--- src/rtl/lc3b_types.sv ---
// Shared LC-3b datapath types used by the fetch line buffer.
package lc3b_types;
  typedef logic [15:0]  lc3b_word;
  typedef logic [127:0] lc3b_line;
endpackage

--- src/rtl/ifetch_line_buffer_line_word_select.sv ---
// Pick one 16-bit instruction word out of an eight-word line.
module line_word_select
  import lc3b_types::*;
(
  input  lc3b_line   line,
  input  logic [2:0] offset,
  output lc3b_word   word
);
  lc3b_word words [8];

  // Split the line into its words; word k sits at bits [16k+15:16k].
  for (genvar k = 0; k < 8; k++) begin : g_word
    assign words[k] = line[16*k +: 16];
  end

  assign word = words[offset];
endmodule

--- src/rtl/ifetch_line_buffer.sv ---
// Single-line instruction fetch buffer: zero-wait hits, one line fill on miss.
module ifetch_line_buffer
  import lc3b_types::*;
(
  input  logic      clk,
  input  logic      reset,
  input  logic      read_a,
  input  lc3b_word  address_a,
  input  logic      flush,
  output logic      resp_a,
  output lc3b_word  rdata_a,
  output logic      pmem_read,
  output lc3b_word  pmem_address,
  input  logic      pmem_resp,
  input  lc3b_line  pmem_rdata
);
  localparam logic [0:0] IDLE = 1'b0;
  localparam logic [0:0] FILL = 1'b1;

  logic [0:0]  state;
  logic        valid;
  logic        discard;
  logic [11:0] tag;
  logic [11:0] fill_tag;
  lc3b_line    data;
  lc3b_word    sel_word;
  logic        hit;

  line_word_select u_sel (
    .line   (data),
    .offset (address_a[3:1]),
    .word   (sel_word)
  );

  // Hit is purely combinational so a buffered word returns with no wait state;
  // a flush in the same cycle wins over the hit.
  always_comb begin
    hit          = (state == IDLE) && read_a && valid &&
                   (tag == address_a[15:4]) && !flush;
    resp_a       = hit;
    rdata_a      = hit ? sel_word : 16'h0000;
    pmem_read    = (state == FILL);
    pmem_address = (state == FILL) ? {fill_tag, 4'b0000} : 16'h0000;
  end

  // Control state: FSM, valid and discard tracking; reset abandons any fill.
  always_ff @(posedge clk or posedge reset) begin
    if (reset) begin
      state    <= IDLE;
      valid    <= 1'b0;
      discard  <= 1'b0;
      fill_tag <= '0;
    end else begin
      case (state)
        IDLE: begin
          if (flush) valid <= 1'b0;
          if (read_a && !hit) begin
            state    <= FILL;
            fill_tag <= address_a[15:4];
          end
        end
        default: begin
          // A flush at any point in the fill poisons the incoming line.
          if (flush) discard <= 1'b1;
          if (pmem_resp) begin
            valid   <= !(discard || flush);
            discard <= 1'b0;
            state   <= IDLE;
          end
        end
      endcase
    end
  end

  // Line storage: data and tag carry no reset, only written at fill completion.
  always_ff @(posedge clk) begin
    if (state == FILL && pmem_resp) begin
      data <= pmem_rdata;
      tag  <= fill_tag;
    end
  end
endmodule

--- config.mk ---
export PLATFORM = ihp-sg13g2
export DESIGN_NAME = ifetch_line_buffer
export DESIGN_NICKNAME = d
export VERILOG_FILES = /design/src/rtl/lc3b_types.sv /design/src/rtl/ifetch_line_buffer_line_word_select.sv /design/src/rtl/ifetch_line_buffer.sv
export SDC_FILE = /design/constraint.sdc
export NUM_CORES = 1
export LEC_CHECK = 0
export ABC_AREA = 0
export BUFFER_PORTS_ARGS = -buffer_cell sg13g2_buf_2
export CORE_MARGIN = 20
export CORE_UTILIZATION = 58
export DETAILED_ROUTE_END_ITERATION = 7
export GPL_TIMING_DRIVEN = 0
export HOLD_SLACK_MARGIN = 0.03
export PLACE_DENSITY_LB_ADDON = 0.1
export SLEW_MARGIN = 20
export SYNTH_ARGS = -nofsm -noshare
export SYNTH_HDL_FRONTEND = slang
export SYNTH_SLANG_ARGS = --single-unit
--- constraint.sdc ---
create_clock -name clk -period 3.2 [get_ports clk]
set_clock_uncertainty 0.2 [all_clocks]
set_input_delay 0.64 -clock clk [delete_from_list [all_inputs] [get_ports clk]]
set_output_delay 0.64 -clock clk [all_outputs]
set_load 0.02 [all_outputs]
==> results by stage, run 1 <==
Cells and area:
- The area growth from synthesis to layout is 34.2%.
- The library cells used most frequently in the layout, excluding fill and tap cells, are sg13g2_buf_2 (181), sg13g2_dfrbpq_1 (155), sg13g2_mux2_1 (152).
- After the last flow step, the layout net total stands at between 1000 and 1500.
- The repair_antennas step left the layout with diodes totalling 0.
- The area occupied by multi-input gates is approximately 4800 um^2.
- Across the whole layout, storage elements account for around 7600 um^2.
- The fraction of final layout cells sized beyond drive strength 1 is 0.272.
- The most frequent standard cell in the layout excluding fill and tap cells is sg13g2_buf_2.
- The number of fillers in the final layout is around 760.
- The post-route standard cell area excluding fillers is between 15000 and 20000 um^2.

Power:
- The design internal power is between 5000 and 6000 uW.
- Summed over all cells, the static leakage comes to between 0.4 and 0.5 uW.
- The share of total power dissipated in the clock network is 0.333.
- The total power of the final layout is ~6400 uW.
- For this design the ratio of total power to cell area is about 380 nW/um^2.
- The logic gate share of total power is 0.129.
- The maximum vdd ir drop is ~3.4 mV.
- The net load switching power is 1160 uW.
- Of the total power, registers draw 0.538.
- The share of total power consumed by net switching is 0.180.

Floorplan:
- For this configuration, the core starts out at a cell density of 0.602.
- The die width is 188 um.
- The overall die height is about 190 um.
- The count of boundary I/O pins is 183.
- The total number of placement rows is 38.
- The core region is about 21000 um^2.
- The die covers 35500 um^2.
- The tap cell instance count is 0.

Flow run:
- Max-cap violations in this run came to 0.

Critical path:
- The kind of critical path is in -> out.
- Data on the critical path is required at its endpoint by 2.36 ns.
- Data arrives at the worst endpoint at 2.02 ns.
- The maximum fanout along the worst path is 8.
- The critical path capture point type is an output pin.
- STA classifies the critical path startpoint as a primary input.

Place:
- At the end of routability-driven placement, the weighted congestion stood at approximately 0.58.
- In this run the tool buffered the top-level ports with between 150 and 200 buffer cells.
- Prior to clock tree synthesis, the placed netlist has a worst setup slack of approximately 0.36 ns.
- Detailed placement ended at an HPWL of about 23000 um.
- The placed instances occupy a cell area of about 16000 um^2.

Worst hold path:
- The class of the most critical hold timing path is reg -> reg.

GRT:
- The first global-routing pass estimated ~42000 um of wire.
- The total overflow reported by the global router is 0.
- The initial antenna violation count is 0.
- The number of global-route vias before repair is between 5000 and 6000.
- The maximum number of pins on one net before global-route repair is 17.
- In the global route stage, overall resource usage came out at 0.108.

Yosys:
- The cell count after synthesis is around 470.
- For this run, the number of Yosys warnings is 1.
- The register area share after synthesis is 0.594.
- Summing every instance area after synthesis gives 12800 um^2.
- Synthesis instantiated 25 different standard cells from the library.
- The number of synthesized register bits is around 160.
- A synthesized cell averages 27.3 um^2.

Routing:
- The initial detailed-routing violation count is 242.
- In the final routing, the length of wire on Metal2 measures roughly 16000 um.
- The average wire length per cell after detail routing is roughly 33 um.
- The total number of vias is 4785.
- The detailed-routed wire length on Metal4 is 732 um.
- The routed design uses 12000 um of Metal3 wire.
- The pre-antenna-repair detailed-routing pass consisted of 4 iterations.
- The detail-routed via count per cell is roughly 5.5.
- The count of antenna-violating nets left after detailed routing is 0.
- After detailed routing, the total wire length is ~29000 um.
- In the routed design, unresolved DRC markers number 0.

Clock network:
- Once the clock tree was built, the setup fixing pass inserted 0 buffers.
- TritonCTS built the clock tree.
- The source-to-sink clock delay at the later pin of the worst-skew pair is roughly 0.36 ns.
- Clock tree synthesis found a total of ~160 sinks.
- The clock root buffer master is sg13g2_buf_8.
- The number of clock buffers inserted by TritonCTS is between 40 and 50.
- After clock tree synthesis, the repair step resized 0 gates.
- After clock tree synthesis, the clock-pin slew on the worst setup and hold paths is about 0.020 ns.
- The number of buffers inserted for hold repair after clock tree synthesis is 0.
- The clock passes through at most 3 buffers.
- The total number of H-tree levels is 5.

Timing:
- The number of hold violations in the final report came to 0.
- The final worst slack is roughly 0.34 ns.
- The timing-limited maximum frequency is about 350 MHz.
- Counting I/O delays and the setup requirement, the final critical path takes roughly 2.9 ns.
- The number of slew-limit violations in the final report is 0.
- Setup violations remaining at the end of the flow were counted as 0.
- The max-fanout violation count was 1.
- After routing, the total negative slack on setup checks comes to 0 ns.
- The tightest slew margin relative to the limit is 0.821.
- Setup repair after global routing left no endpoint under its margin.
- The slew at the pin closest to its max-slew limit is 0.450 ns.
- Of the available clock period, the critical path in the final layout requires 0.892.

Status:
- The flow ran to the end, but the final reports show violations.
- The checks that failed: max-fanout violations.
==> cells in the mapped netlist <==
cell type | count | area share
sg13g2_a21o_1 | 1 | 0.00099
sg13g2_a21oi_1 | 18 | 0.013
sg13g2_and2_1 | 12 | 0.0085
sg13g2_buf_1 | 27 | 0.015
sg13g2_buf_2 | 7 | 0.0050
sg13g2_buf_4 | 1 | 0.0011
sg13g2_buf_8 | 2 | 0.0037
sg13g2_dfrbpq_1 | 155 | 0.59
sg13g2_inv_1 | 3 | 0.0013
sg13g2_mux2_1 | 152 | 0.22
sg13g2_mux4_1 | 32 | 0.095
sg13g2_nand2_1 | 1 | 0.00057
sg13g2_nand2b_1 | 2 | 0.0014
sg13g2_nand2b_2 | 1 | 0.0011
sg13g2_nand4_1 | 1 | 0.00085
sg13g2_nor2_1 | 16 | 0.0091
sg13g2_nor2b_1 | 16 | 0.011
sg13g2_nor2b_2 | 1 | 0.00099
sg13g2_nor3_1 | 2 | 0.0014
sg13g2_nor4_1 | 2 | 0.0017
sg13g2_nor4_2 | 1 | 0.0017
sg13g2_o21ai_1 | 1 | 0.00071
sg13g2_tiehi | 1 | 0.00057
sg13g2_tielo | 1 | 0.00057
sg13g2_xor2_1 | 12 | 0.014
==> metal layers <==
| layer | GRT usage | share of wire |
|---|---|---|
| Metal5 | 0 | 0 |
| Metal2 | 0.284 | 0.55 |
| Metal3 | 0.159 | 0.42 |
| Metal4 | 0.00288 | 0.026 |
==> through the flow <==
step	hold WS, ns	utilization	cells
final	0.112	0.807	869
after detailed placement	0.105	0.735	815
after global routing	0.123	0.807	869
after global placement	0.0726	0.725	784
after CTS	0.112	0.807	869
after floorplan	0.0620	-	610
==> cell families (layout without fill, tap and decap cells) <==
logic type,Yosys count,in the layout,share of synthesized area
xor+xnor,12,12,0.0136
mux,184,184,0.311
compound gates,20,20,0.0145
other cells,2,144,0.00114
flops,155,155,0.594
buf+inv,40,299,0.0264
simple gates,55,55,0.0388
==> state kept, by name, indices dropped and copies added, names as in the netlist <==
signal     cells
data         128
fill_tag      12
valid          1
discard        1
pmem_read      1
tag           12
==> area by class of cell <==
| cell class | instances | area share |
|---|---|---|
| timing repair buffer | 205 | 0.105 |
| clock inverter | 5 | 0.00159 |
| sequential | 155 | 0.443 |
| tie | 144 | 0.0610 |
| buffer | 37 | 0.0187 |
| inverter | 3 | 0.000953 |
| multi-input combinational | 271 | 0.282 |
| clock buffer | 49 | 0.0877 |
==> worst max-delay path, stage by stage <==
cell            delay [ns]
sg13g2_buf_2          0.12
sg13g2_buf_2          0.14
sg13g2_buf_1          0.38
sg13g2_mux4_1         0.31
sg13g2_nor2b_1        0.12
sg13g2_a21oi_1        0.05
sg13g2_nor2_1         0.11
sg13g2_buf_2          0.13
==> final timing paths <==
check	from	endpoint	slack, ns	depth (start not counted)
max in group asynchronous	reset	fill_tag[6]$_DFFE_PP0P_	2.21	3
min in group asynchronous	reset	fill_tag[11]$_DFFE_PP0P_	0.54	3
max reg2reg	pmem_read$_DFF_PP0_	fill_tag[3]$_DFFE_PP0P_	1.14	11
min	valid$_DFFE_PP0P_	valid$_DFFE_PP0P_	0.11	1
max	address_a[1]	rdata_a[13]	0.34	8
min reg2reg	valid$_DFFE_PP0P_	valid$_DFFE_PP0P_	0.11	1
==> power groups by stage <==
| stage | logic [uW] | clock network (uW) | registers (uW) |
|---|---|---|---|
| floorplan | 608 | 0 | 3400 |
| global route | 897 | 2240 | 3500 |
| CTS | 831 | 2150 | 3460 |
| global placement | 783 | 0 | 3450 |
| detailed placement | 815 | 0 | 3480 |
| finish | 829 | 2140 | 3460 |
Power figures use the tool's default switching activity.
==> inputs of run 2 (changes only) <==
--- a/config.mk
+++ b/config.mk
@@ -9,6 +9,8 @@
 export BUFFER_PORTS_ARGS = -buffer_cell sg13g2_buf_2
 export CORE_MARGIN = 20
 export CORE_UTILIZATION = 58
+export CTS_BUF_LIST = sg13g2_buf_4 sg13g2_buf_8
+export CTS_CLUSTER_DIAMETER = 120
 export DETAILED_ROUTE_END_ITERATION = 7
 export GPL_TIMING_DRIVEN = 0
 export HOLD_SLACK_MARGIN = 0.03
==> run 2 against run 1 <==
  * The run still ends with max-fanout violations unresolved
  * Critical endpoint is now rdata_a[10]
  * Core utilization fell by 1.6 points
  * Total power fell by 6.7%
  * Cell count did not move
  * Non-clock buffer count did not move
  * Sequential power barely moved
  * Fmax fell by 0.82%
  * Via count fell by 1.1%
  * Wire length fell by 1.5%
  * Setup slack got worse by 0.024 ns
  * Sequential cell count did not move
  * Die area did not move
  * Worst hold slack improved by 0.0011 ns
==> results by stage, run 2 (synthesized netlist as in run 1, its figures left out) <==
Cells and area:
- The largest registers in the layout are data (128), fill_tag (12), tag (12).
- The layout-stage area growth over the synthesis result is 31.4%.
- The number of fillers in the final layout is 799 (+5.8%).
- The final antenna diode count is 0 (unchanged).
- The number of flip-flops in the largest register came to 128 (unchanged).
- Leaving out fill and tap cells, the most frequent cell in the layout is sg13g2_buf_2.
- The post-route non-filler standard cell count is 869 (unchanged).
- Counting flops per register, the top entry is data.
- In the layout the commonest cells are sg13g2_buf_2 (181), sg13g2_dfrbpq_1 (155), sg13g2_mux2_1 (152).
- The post-route standard cell area excluding fillers is 16800 um^2 (-2.0%).
- The net count reported at finish is 1015 (unchanged).
- The fraction of final layout cells sized beyond drive strength 1 is 0.272 (unchanged).

Critical path:
- STA classifies the critical path endpoint as an output pin.
- The critical path launch point type is a primary input.
- The maximum fanout along the worst path is 8 (unchanged).
- The launching instance or port of the critical path is address_a[11].
- The worst path required time is 2.36 ns (about the same).
- The worst flop-to-flop path startpoint is pmem_read$_DFF_PP0_.
- The critical path is of the in -> out type.
- The arrival time reported for the critical path endpoint is 2.04 ns (+0.02 ns).

Routing:
- The count of antenna-violating nets left after detailed routing is 0 (unchanged).
- The Metal2 routed wirelength after detailed routing came to 15600 um (-1.7%).
- The detail-routed via count per cell is 5.45 (-1.1%).
- The DRC violations left is 0 (unchanged).
- The sum of routed wire length over all layers came to 28200 um (-1.5%).
- The initial detailed-routing violation count came to 246 (+1.7%).
- The total number of vias came to 4733 (-1.1%).
- The average wire length per cell after detail routing is 32.4 um (-1.5%).
- The detailed-routed wire length on Metal4 is 660 um (-9.8%).
- The first-pass detailed-route iteration total was 4 (unchanged).
- The Metal3 layer wire length in the routed design is 11900 um (-0.60%).

Place:
- The final weighted congestion in routability-driven placement is 0.576 (unchanged).
- The count of buffers from port buffering is 174 (unchanged).
- The HPWL after detailed placement is 22800 um (unchanged).
- The placed instance area is 15600 um^2 (unchanged).
- The count of placed standard cells including taps is 815 (unchanged).

Power:
- The maximum vdd ir drop was 3.61 mV (+5.2%).
- The fraction of power consumed by sequential logic came to 0.576 (+0.038).
- The net load switching power is 1090 uW (-6.1%).
- The logic gate share of total power is 0.138 (+0.009).
- The power per cell area is 357 nW/um^2 (-4.8%).
- The share of total power consumed by net switching is 0.181 (+0.00126).
- The design internal power is 4910 uW (-6.8%).
- The fraction of power consumed by the clock network is 0.287 (-0.046).
- The reported leakage power is 0.417 uW (+2.2%).

Floorplan:
- The total number of placement rows is 38 (unchanged).
- The tap cell instance count was 0 (unchanged).
- The full die area was 35500 um^2 (unchanged).
- The count of boundary I/O pins was 183 (unchanged).
- The core area is 21200 um^2 (unchanged).
- The die width is 188 um (unchanged).
- The overall die height is 188 um (unchanged).
- The starting density of the core is 0.602 (unchanged).

Clock network:
- The number of clock buffers inserted by TritonCTS came to 49 (unchanged).
- The number of gates resized after CTS is 0 (unchanged).
- The count of buffers added by post-CTS timing repair for setup came to 0 (unchanged).
- TritonCTS built the clock tree.
- The total number of H-tree levels is 5 (unchanged).
- The clock transition time at the flip-flop clock pins of the worst setup and hold paths is 0.02 ns (about the same).
- The maximum buffer depth of the clock tree is 3 (unchanged).
- The clock root buffer master is sg13g2_buf_8.
- The number of buffers inserted for hold repair after clock tree synthesis is 0 (unchanged).
- The TritonCTS sink count came to 155 (unchanged).
- The source-to-sink clock delay at the later pin of the worst-skew pair is 0.30 ns (-0.06 ns).

Timing:
- The share of the clock period used by the worst path came to 0.900 (+0.00735).
- The setup TNS came to 0 ns (unchanged).
- The total of endpoints with negative setup slack in the final report is 0 (unchanged).
- The number of hold violations in the final report is 0 (unchanged).
- The slew at the pin closest to its max-slew limit was 0.433 ns (-0.0171 ns).
- The number of slew-limit violations in the final report is 0 (unchanged).
- The timing-limited maximum frequency is 347 MHz (-0.82%).
- The max-fanout violation count was 1 (unchanged).
- The tightest slew margin relative to the limit was 0.827 (+0.00683).
- Setup repair after global routing left no endpoint under its margin.
- The minimum clock period was 2.88 ns (+0.0235 ns).

GRT:
- The wire length of the first global-routing pass is 41300 um (-1.3%).
- The total track usage is 0.106 (-0.00181).
- The maximum number of pins on one net before global-route repair came to 17 (unchanged).
- The initial antenna violation count came to 0 (unchanged).
- The total overflow reported by the global router was 0 (unchanged).
- The number of global-route vias before repair came to 5313 (-0.51%).

Flow run:
- The number of max-cap violations is 0 (unchanged).

Status:
- The flow ran to the end, but the final reports show violations.
- The checks that failed: max-fanout violations.

Worst hold path:
- The min-delay analysis places its worst path in the category reg -> reg.
- The startpoint of the lowest-slack hold path is valid$_DFFE_PP0P_.
## run 2: cell count changes in the layout (fill, tap and decap cells not counted)
cell / delta
sg13g2_buf_8: +16
sg13g2_buf_16: -16
## run 2: cell type report
class | instances | area [um^2] | area share
sequential | 155 | 7590 | 0.452
tie | 144 | 1050 | 0.0622
inverter | 3 | 16.3 | 0.000972
multi-input combinational | 271 | 4830 | 0.288
clock buffer | 49 | 1160 | 0.0688
clock inverter | 5 | 27.2 | 0.00162
timing repair buffer | 205 | 1800 | 0.107
buffer | 37 | 321 | 0.0191
## run 2: worst paths after layout
path / cells after the start / slack [ns] / to
setup / recovery: 10 / 0.32 / rdata_a[10]
hold / removal: 1 / 0.11 / valid$_DFFE_PP0P_
setup reg to reg: 11 / 1.12 / fill_tag[3]$_DFFE_PP0P_
hold reg to reg: 1 / 0.11 / valid$_DFFE_PP0P_
max in group asynchronous: 3 / 2.15 / fill_tag[1]$_DFFE_PP0P_
min in group asynchronous: 3 / 0.61 / fill_tag[9]$_DFFE_PP0P_
## run 2: worst max-delay path: stages
cell and delay [ns]:
sg13g2_buf_2 0.07, sg13g2_xor2_1 0.11, sg13g2_nor4_1 0.24, sg13g2_nand4_1 0.17, sg13g2_buf_4 0.11, sg13g2_buf_1 0.17, sg13g2_buf_1 0.13, sg13g2_buf_1 0.16
sg13g2_nor2_1 0.11, sg13g2_buf_2 0.13
## run 2: power groups by stage
stage / Sequential, uW / Clock, uW / Combinational (uW)
2_1_floorplan: 3400 / 0 / 608
6_report: 3460 / 1720 / 826
4_1_cts: 3460 / 1720 / 828
3_3_place_gp: 3450 / 0 / 783
3_5_place_dp: 3480 / 0 / 815
5_1_grt: 3490 / 1810 / 895
## run 2: metrics by stage
stage / util / hold slack (ns) / total power (uW) / worst slack [ns]
6_report: 0.791 / 0.113 / 6000 / 0.321
5_1_grt: 0.791 / 0.123 / 6200 / 0.231
4_1_cts: 0.791 / 0.112 / 6010 / 0.356
3_5_place_dp: 0.735 / 0.105 / 4290 / 0.363
3_3_place_gp: 0.725 / 0.0726 / 4230 / 0.574
2_1_floorplan: - / 0.0620 / 4010 / 0.915
## run 2: layer usage
layer   share of wire  vias to the layer above  GRT usage
Metal4          0.023                        0    0.00338
Metal1              -                     2507          -
Metal2           0.55                     2153      0.275
Metal3           0.42                       73      0.159
Metal5              0                        -          0
==> inputs of run 3 (changes only) <==
--- a/config.mk
+++ b/config.mk
@@ -5,10 +5,10 @@
 export SDC_FILE = /design/constraint.sdc
 export NUM_CORES = 1
 export LEC_CHECK = 0
-export ABC_AREA = 0
+export ABC_AREA = 1
 export BUFFER_PORTS_ARGS = -buffer_cell sg13g2_buf_2
 export CORE_MARGIN = 20
-export CORE_UTILIZATION = 58
+export CORE_UTILIZATION = 51
 export CTS_BUF_LIST = sg13g2_buf_4 sg13g2_buf_8
 export CTS_CLUSTER_DIAMETER = 120
 export DETAILED_ROUTE_END_ITERATION = 7
==> run 3 against run 2 <==
  * The flow still finishes with violations (max-fanout violations)
  * First-iteration DRC count is 29% higher
  * Design area rose by 7.9%
  * Setup slack better by 0.033 ns
  * Clock-buffer cell count is the same
  * Critical path depth is 1 higher
  * Highest routed layer unchanged
==> results by stage, run 3 <==
Timing:
- The number of hold violations in the final report is 0 (unchanged).
- The number of slew-limit violations in the final report is 0 (unchanged).
- The slew at the pin closest to its max-slew limit is 0.299 ns (-0.134 ns).
- The share of the clock period used by the worst path is 0.889 (-0.0104).
- The tightest slew margin relative to the limit is 0.881 (+0.0533).
- The minimum clock period is 2.85 ns (-0.0334 ns).
- Setup repair after global routing left no endpoint under its margin.
- The total of endpoints with negative setup slack in the final report was 0 (unchanged).
- The timing-limited maximum frequency is 351 MHz (+1.2%).
- The final hold slack came to 0.0862 ns (-0.0265 ns).
- The max-fanout violation count is 1 (unchanged).
- The setup TNS was 0 ns (unchanged).

Place:
- The final weighted congestion in routability-driven placement is 0.562 (-2.5%).
- The placed instance area is 16900 um^2 (+8.4%).
- The count of buffers from port buffering came to 175 (+0.57%).
- The HPWL after detailed placement is 27500 um (+21%).

Floorplan:
- The die width came to 205 um (+9.0%).
- The full die area is 42200 um^2 (+19%).
- The core area was 26800 um^2 (+26%).
- The overall die height is 205 um (+9.0%).
- The count of boundary I/O pins was 183 (unchanged).
- The starting density of the core is 0.520 (-0.0814).
- The tap cell instance count was 0 (unchanged).
- The total number of placement rows is 43 (+13%).

Routing:
- The total number of vias came to 6379 (+35%).
- The detail-routed via count per cell came to 5.27 (-3.2%).
- The sum of routed wire length over all layers is 33600 um (+19%).
- The Metal3 layer wire length in the routed design is 15500 um (+30%).
- The DRC violations left is 0 (unchanged).
- The first-pass detailed-route iteration total is 4 (unchanged).
- The detailed-routed wire length on Metal4 came to 926 um (+40%).
- The initial detailed-routing violation count was 318 (+29%).
- The average wire length per cell after detail routing was 27.8 um (-14%).
- The count of antenna-violating nets left after detailed routing is 0 (unchanged).
- The Metal2 routed wirelength after detailed routing is 17100 um (+9.9%).

GRT:
- The wire length of the first global-routing pass is 49100 um (+19%).
- The number of global-route vias before repair is 6789 (+28%).
- The maximum number of pins on one net before global-route repair is 17 (unchanged).
- The total track usage is 0.107 (+0.000663).
- The initial antenna violation count came to 0 (unchanged).
- The total overflow reported by the global router is 0 (unchanged).

Yosys:
- The post-synth design cell area is 14000 um^2 (+9.3%).
- The register area share after synthesis is 0.544 (-0.0505).
- The proportion of synthesized area in mux cells came to 0.131 (-0.180).
- The top flip-flop cell by instance count after synthesis is sg13g2_dfrbpq_1.
- The simple-gate portion of the synthesized area came to 0.162 (+0.123).
- The average size of a mapped cell is 17.7 um^2 (-35%).
- The main combinational cell family by area after synthesis is simple AND/OR/NAND/NOR gates.
- The share of Yosys cell area claimed by the top area cell type is 0.544 (-0.0505).
- The synthesized-area fraction occupied by ao, oa, aoi and oai cells is 0.0933 (+0.0788).
- The number of synthesized register bits is 155 (unchanged).
- In the post-synthesis netlist, the cell with the most instances is sg13g2_dfrbpq_1.
- The XOR/XNOR share of the synthesized area came to 0.00520 (-0.00843).
- The total number of yosys warnings was 1 (unchanged).
- The number of different library cells in the post-synthesis netlist is 28 (+12%).
- By area the synthesized netlist is led by sg13g2_dfrbpq_1 (54%), sg13g2_mux2_1 (13%), sg13g2_a21oi_1 (6.4%), sg13g2_nand2b_1 (4.5%), sg13g2_nor2_1 (3.4%).
- By count the netlist is led by sg13g2_dfrbpq_1 (155), sg13g2_mux2_1 (101), sg13g2_a21oi_1 (99).
- The cell count after synthesis is 791 (+69%).
- The cell taking the most area after synthesis is sg13g2_dfrbpq_1.

Worst hold path:
- The path class of the tightest hold or removal check is reg -> reg.

Cells and area:
- In the layout the commonest cells are sg13g2_buf_2 (202), sg13g2_dfrbpq_1 (155), sg13g2_tiehi (140).
- The final antenna diode count is 0 (unchanged).
- The net count reported at finish came to 1356 (+34%).
- The largest registers in the layout are data (128), fill_tag (12), tag (12).
- More flip-flops sit in one register than any other, and that register is data.
- The post-route standard cell area excluding fillers is 18100 um^2 (+7.9%).
- The final core utilization came to 0.675 (-0.116).
- The library cell used most frequently in the layout, excluding fill and tap cells, is sg13g2_buf_2.
- The fraction of final layout cells sized beyond drive strength 1 was 0.238 (-0.0336).
- From synthesis to final layout, the design area changed by 29.7%.
- The number of flip-flops in the largest register was 128 (unchanged).

Status:
- The final reports fail on max-fanout violations.
- The run finished, with violations left.

Clock network:
- The number of clock buffers inserted by TritonCTS was 49 (unchanged).
- In this run the clock root is driven by a sg13g2_buf_8.
- TritonCTS built the clock tree.
- The TritonCTS sink count was 155 (unchanged).
- The clock transition time at the flip-flop clock pins of the worst setup and hold paths is 0.03 ns (about the same).
- The total number of H-tree levels came to 5 (unchanged).
- The count of buffers added by post-CTS timing repair for setup is 0 (unchanged).
- The maximum buffer depth of the clock tree is 3 (unchanged).
- The source-to-sink clock delay at the later pin of the worst-skew pair was 0.31 ns (about the same).
- The number of gates resized after CTS is 0 (unchanged).
- The number of buffers inserted for hold repair after clock tree synthesis was 0 (unchanged).

Critical path:
- The setup slack on the worst flop-to-flop path is 1.40 ns (+0.28 ns).
- The worst path required time was 2.36 ns (about the same).
- The worst setup path is captured at an output pin.
- The worst setup path is launched from a primary input.
- The arrival time reported for the critical path endpoint is 2.01 ns (-0.03 ns).
- The critical path in this run is classified as in -> out.
- The maximum fanout along the worst path is 8 (unchanged).

Power:
- The logic gate share of total power was 0.145 (+0.007).
- The fraction of power consumed by the clock network is 0.289 (+0.002).
- The fraction of power consumed by sequential logic was 0.566 (-0.010).
- The net load switching power is 1160 uW (+6.6%).
- The share of total power consumed by net switching is 0.195 (+0.0133).
- The design internal power is 4800 uW (-2.3%).
- The reported leakage power was 0.662 uW (+59%).
- The power per cell area is 329 nW/um^2 (-7.9%).
- The maximum vdd ir drop is 5.38 mV (+49%).

Flow run:
- The number of max-cap violations is 0 (unchanged).
-- run 3: stage by stage --
stage	worst slack, ns	cells	total power [uW]
after floorplan	1.04	933	3950
after global placement	0.593	1108	4200
after detailed placement	0.369	1156	4250
after CTS	0.365	1210	5980
after global routing	0.214	1210	6190
final	0.354	1210	5960
-- run 3: worst max-delay path, stage by stage --
cell	delay, ns
sg13g2_buf_2	0.11
sg13g2_inv_4	0.05
sg13g2_buf_4	0.09
sg13g2_buf_1	0.15
sg13g2_buf_4	0.15
sg13g2_buf_1	0.19
sg13g2_o21ai_1	0.11
sg13g2_a21oi_1	0.15
sg13g2_nor2_1	0.07
sg13g2_nor2_1	0.13
sg13g2_buf_2	0.14
-- run 3: path summary, 6_finish.rpt --
| path | from | end | cells past startpoint |
|---|---|---|---|
| max in group asynchronous | reset | fill_tag[11]$_DFFE_PP0P_ | 3 |
| min in group asynchronous | reset | fill_tag[1]$_DFFE_PP0P_ | 3 |
| worst max register to register | pmem_read$_DFF_PP0_ | data[69]$_DFFE_PP_ | 8 |
| worst max-delay path | address_a[1] | rdata_a[5] | 11 |
| worst min register to register | discard$_DFFE_PP0P_ | discard$_DFFE_PP0P_ | 2 |
| worst min-delay path | discard$_DFFE_PP0P_ | discard$_DFFE_PP0P_ | 2 |
-- run 3: cells by family (layout without fill, tap and decap cells) --
kind of cell,Yosys count,in the layout
flip-flops,155,155
buffers and inverters,118,395
other,2,144
AO/OA/AOI/OAI,143,143
XOR/XNOR,5,5
AND/OR/NAND/NOR,267,267
multiplexers,101,101
-- run 3: metal layers --
metal   global-route usage  share of wire
Metal4             0.00160          0.028
Metal5                   0              0
Metal3               0.177           0.46
Metal2               0.257           0.51
-- run 3: area by class of cell --
cell class / count / area, um^2
fill: 1340 / 8730
sequential: 155 / 7590
multi-input combinational: 516 / 5460
timing repair buffer: 223 / 1940
clock buffer: 49 / 1160
tie: 144 / 1050
buffer: 54 / 533
inverter: 64 / 357
clock inverter: 5 / 27.2
-- run 3: power groups by stage --
stage,clock network [uW],registers (uW),logic (uW)
3_3_place_gp,0,3390,811
4_1_cts,1740,3380,862
3_5_place_dp,0,3400,856
6_report,1720,3380,864
5_1_grt,1830,3410,953
2_1_floorplan,0,3340,615
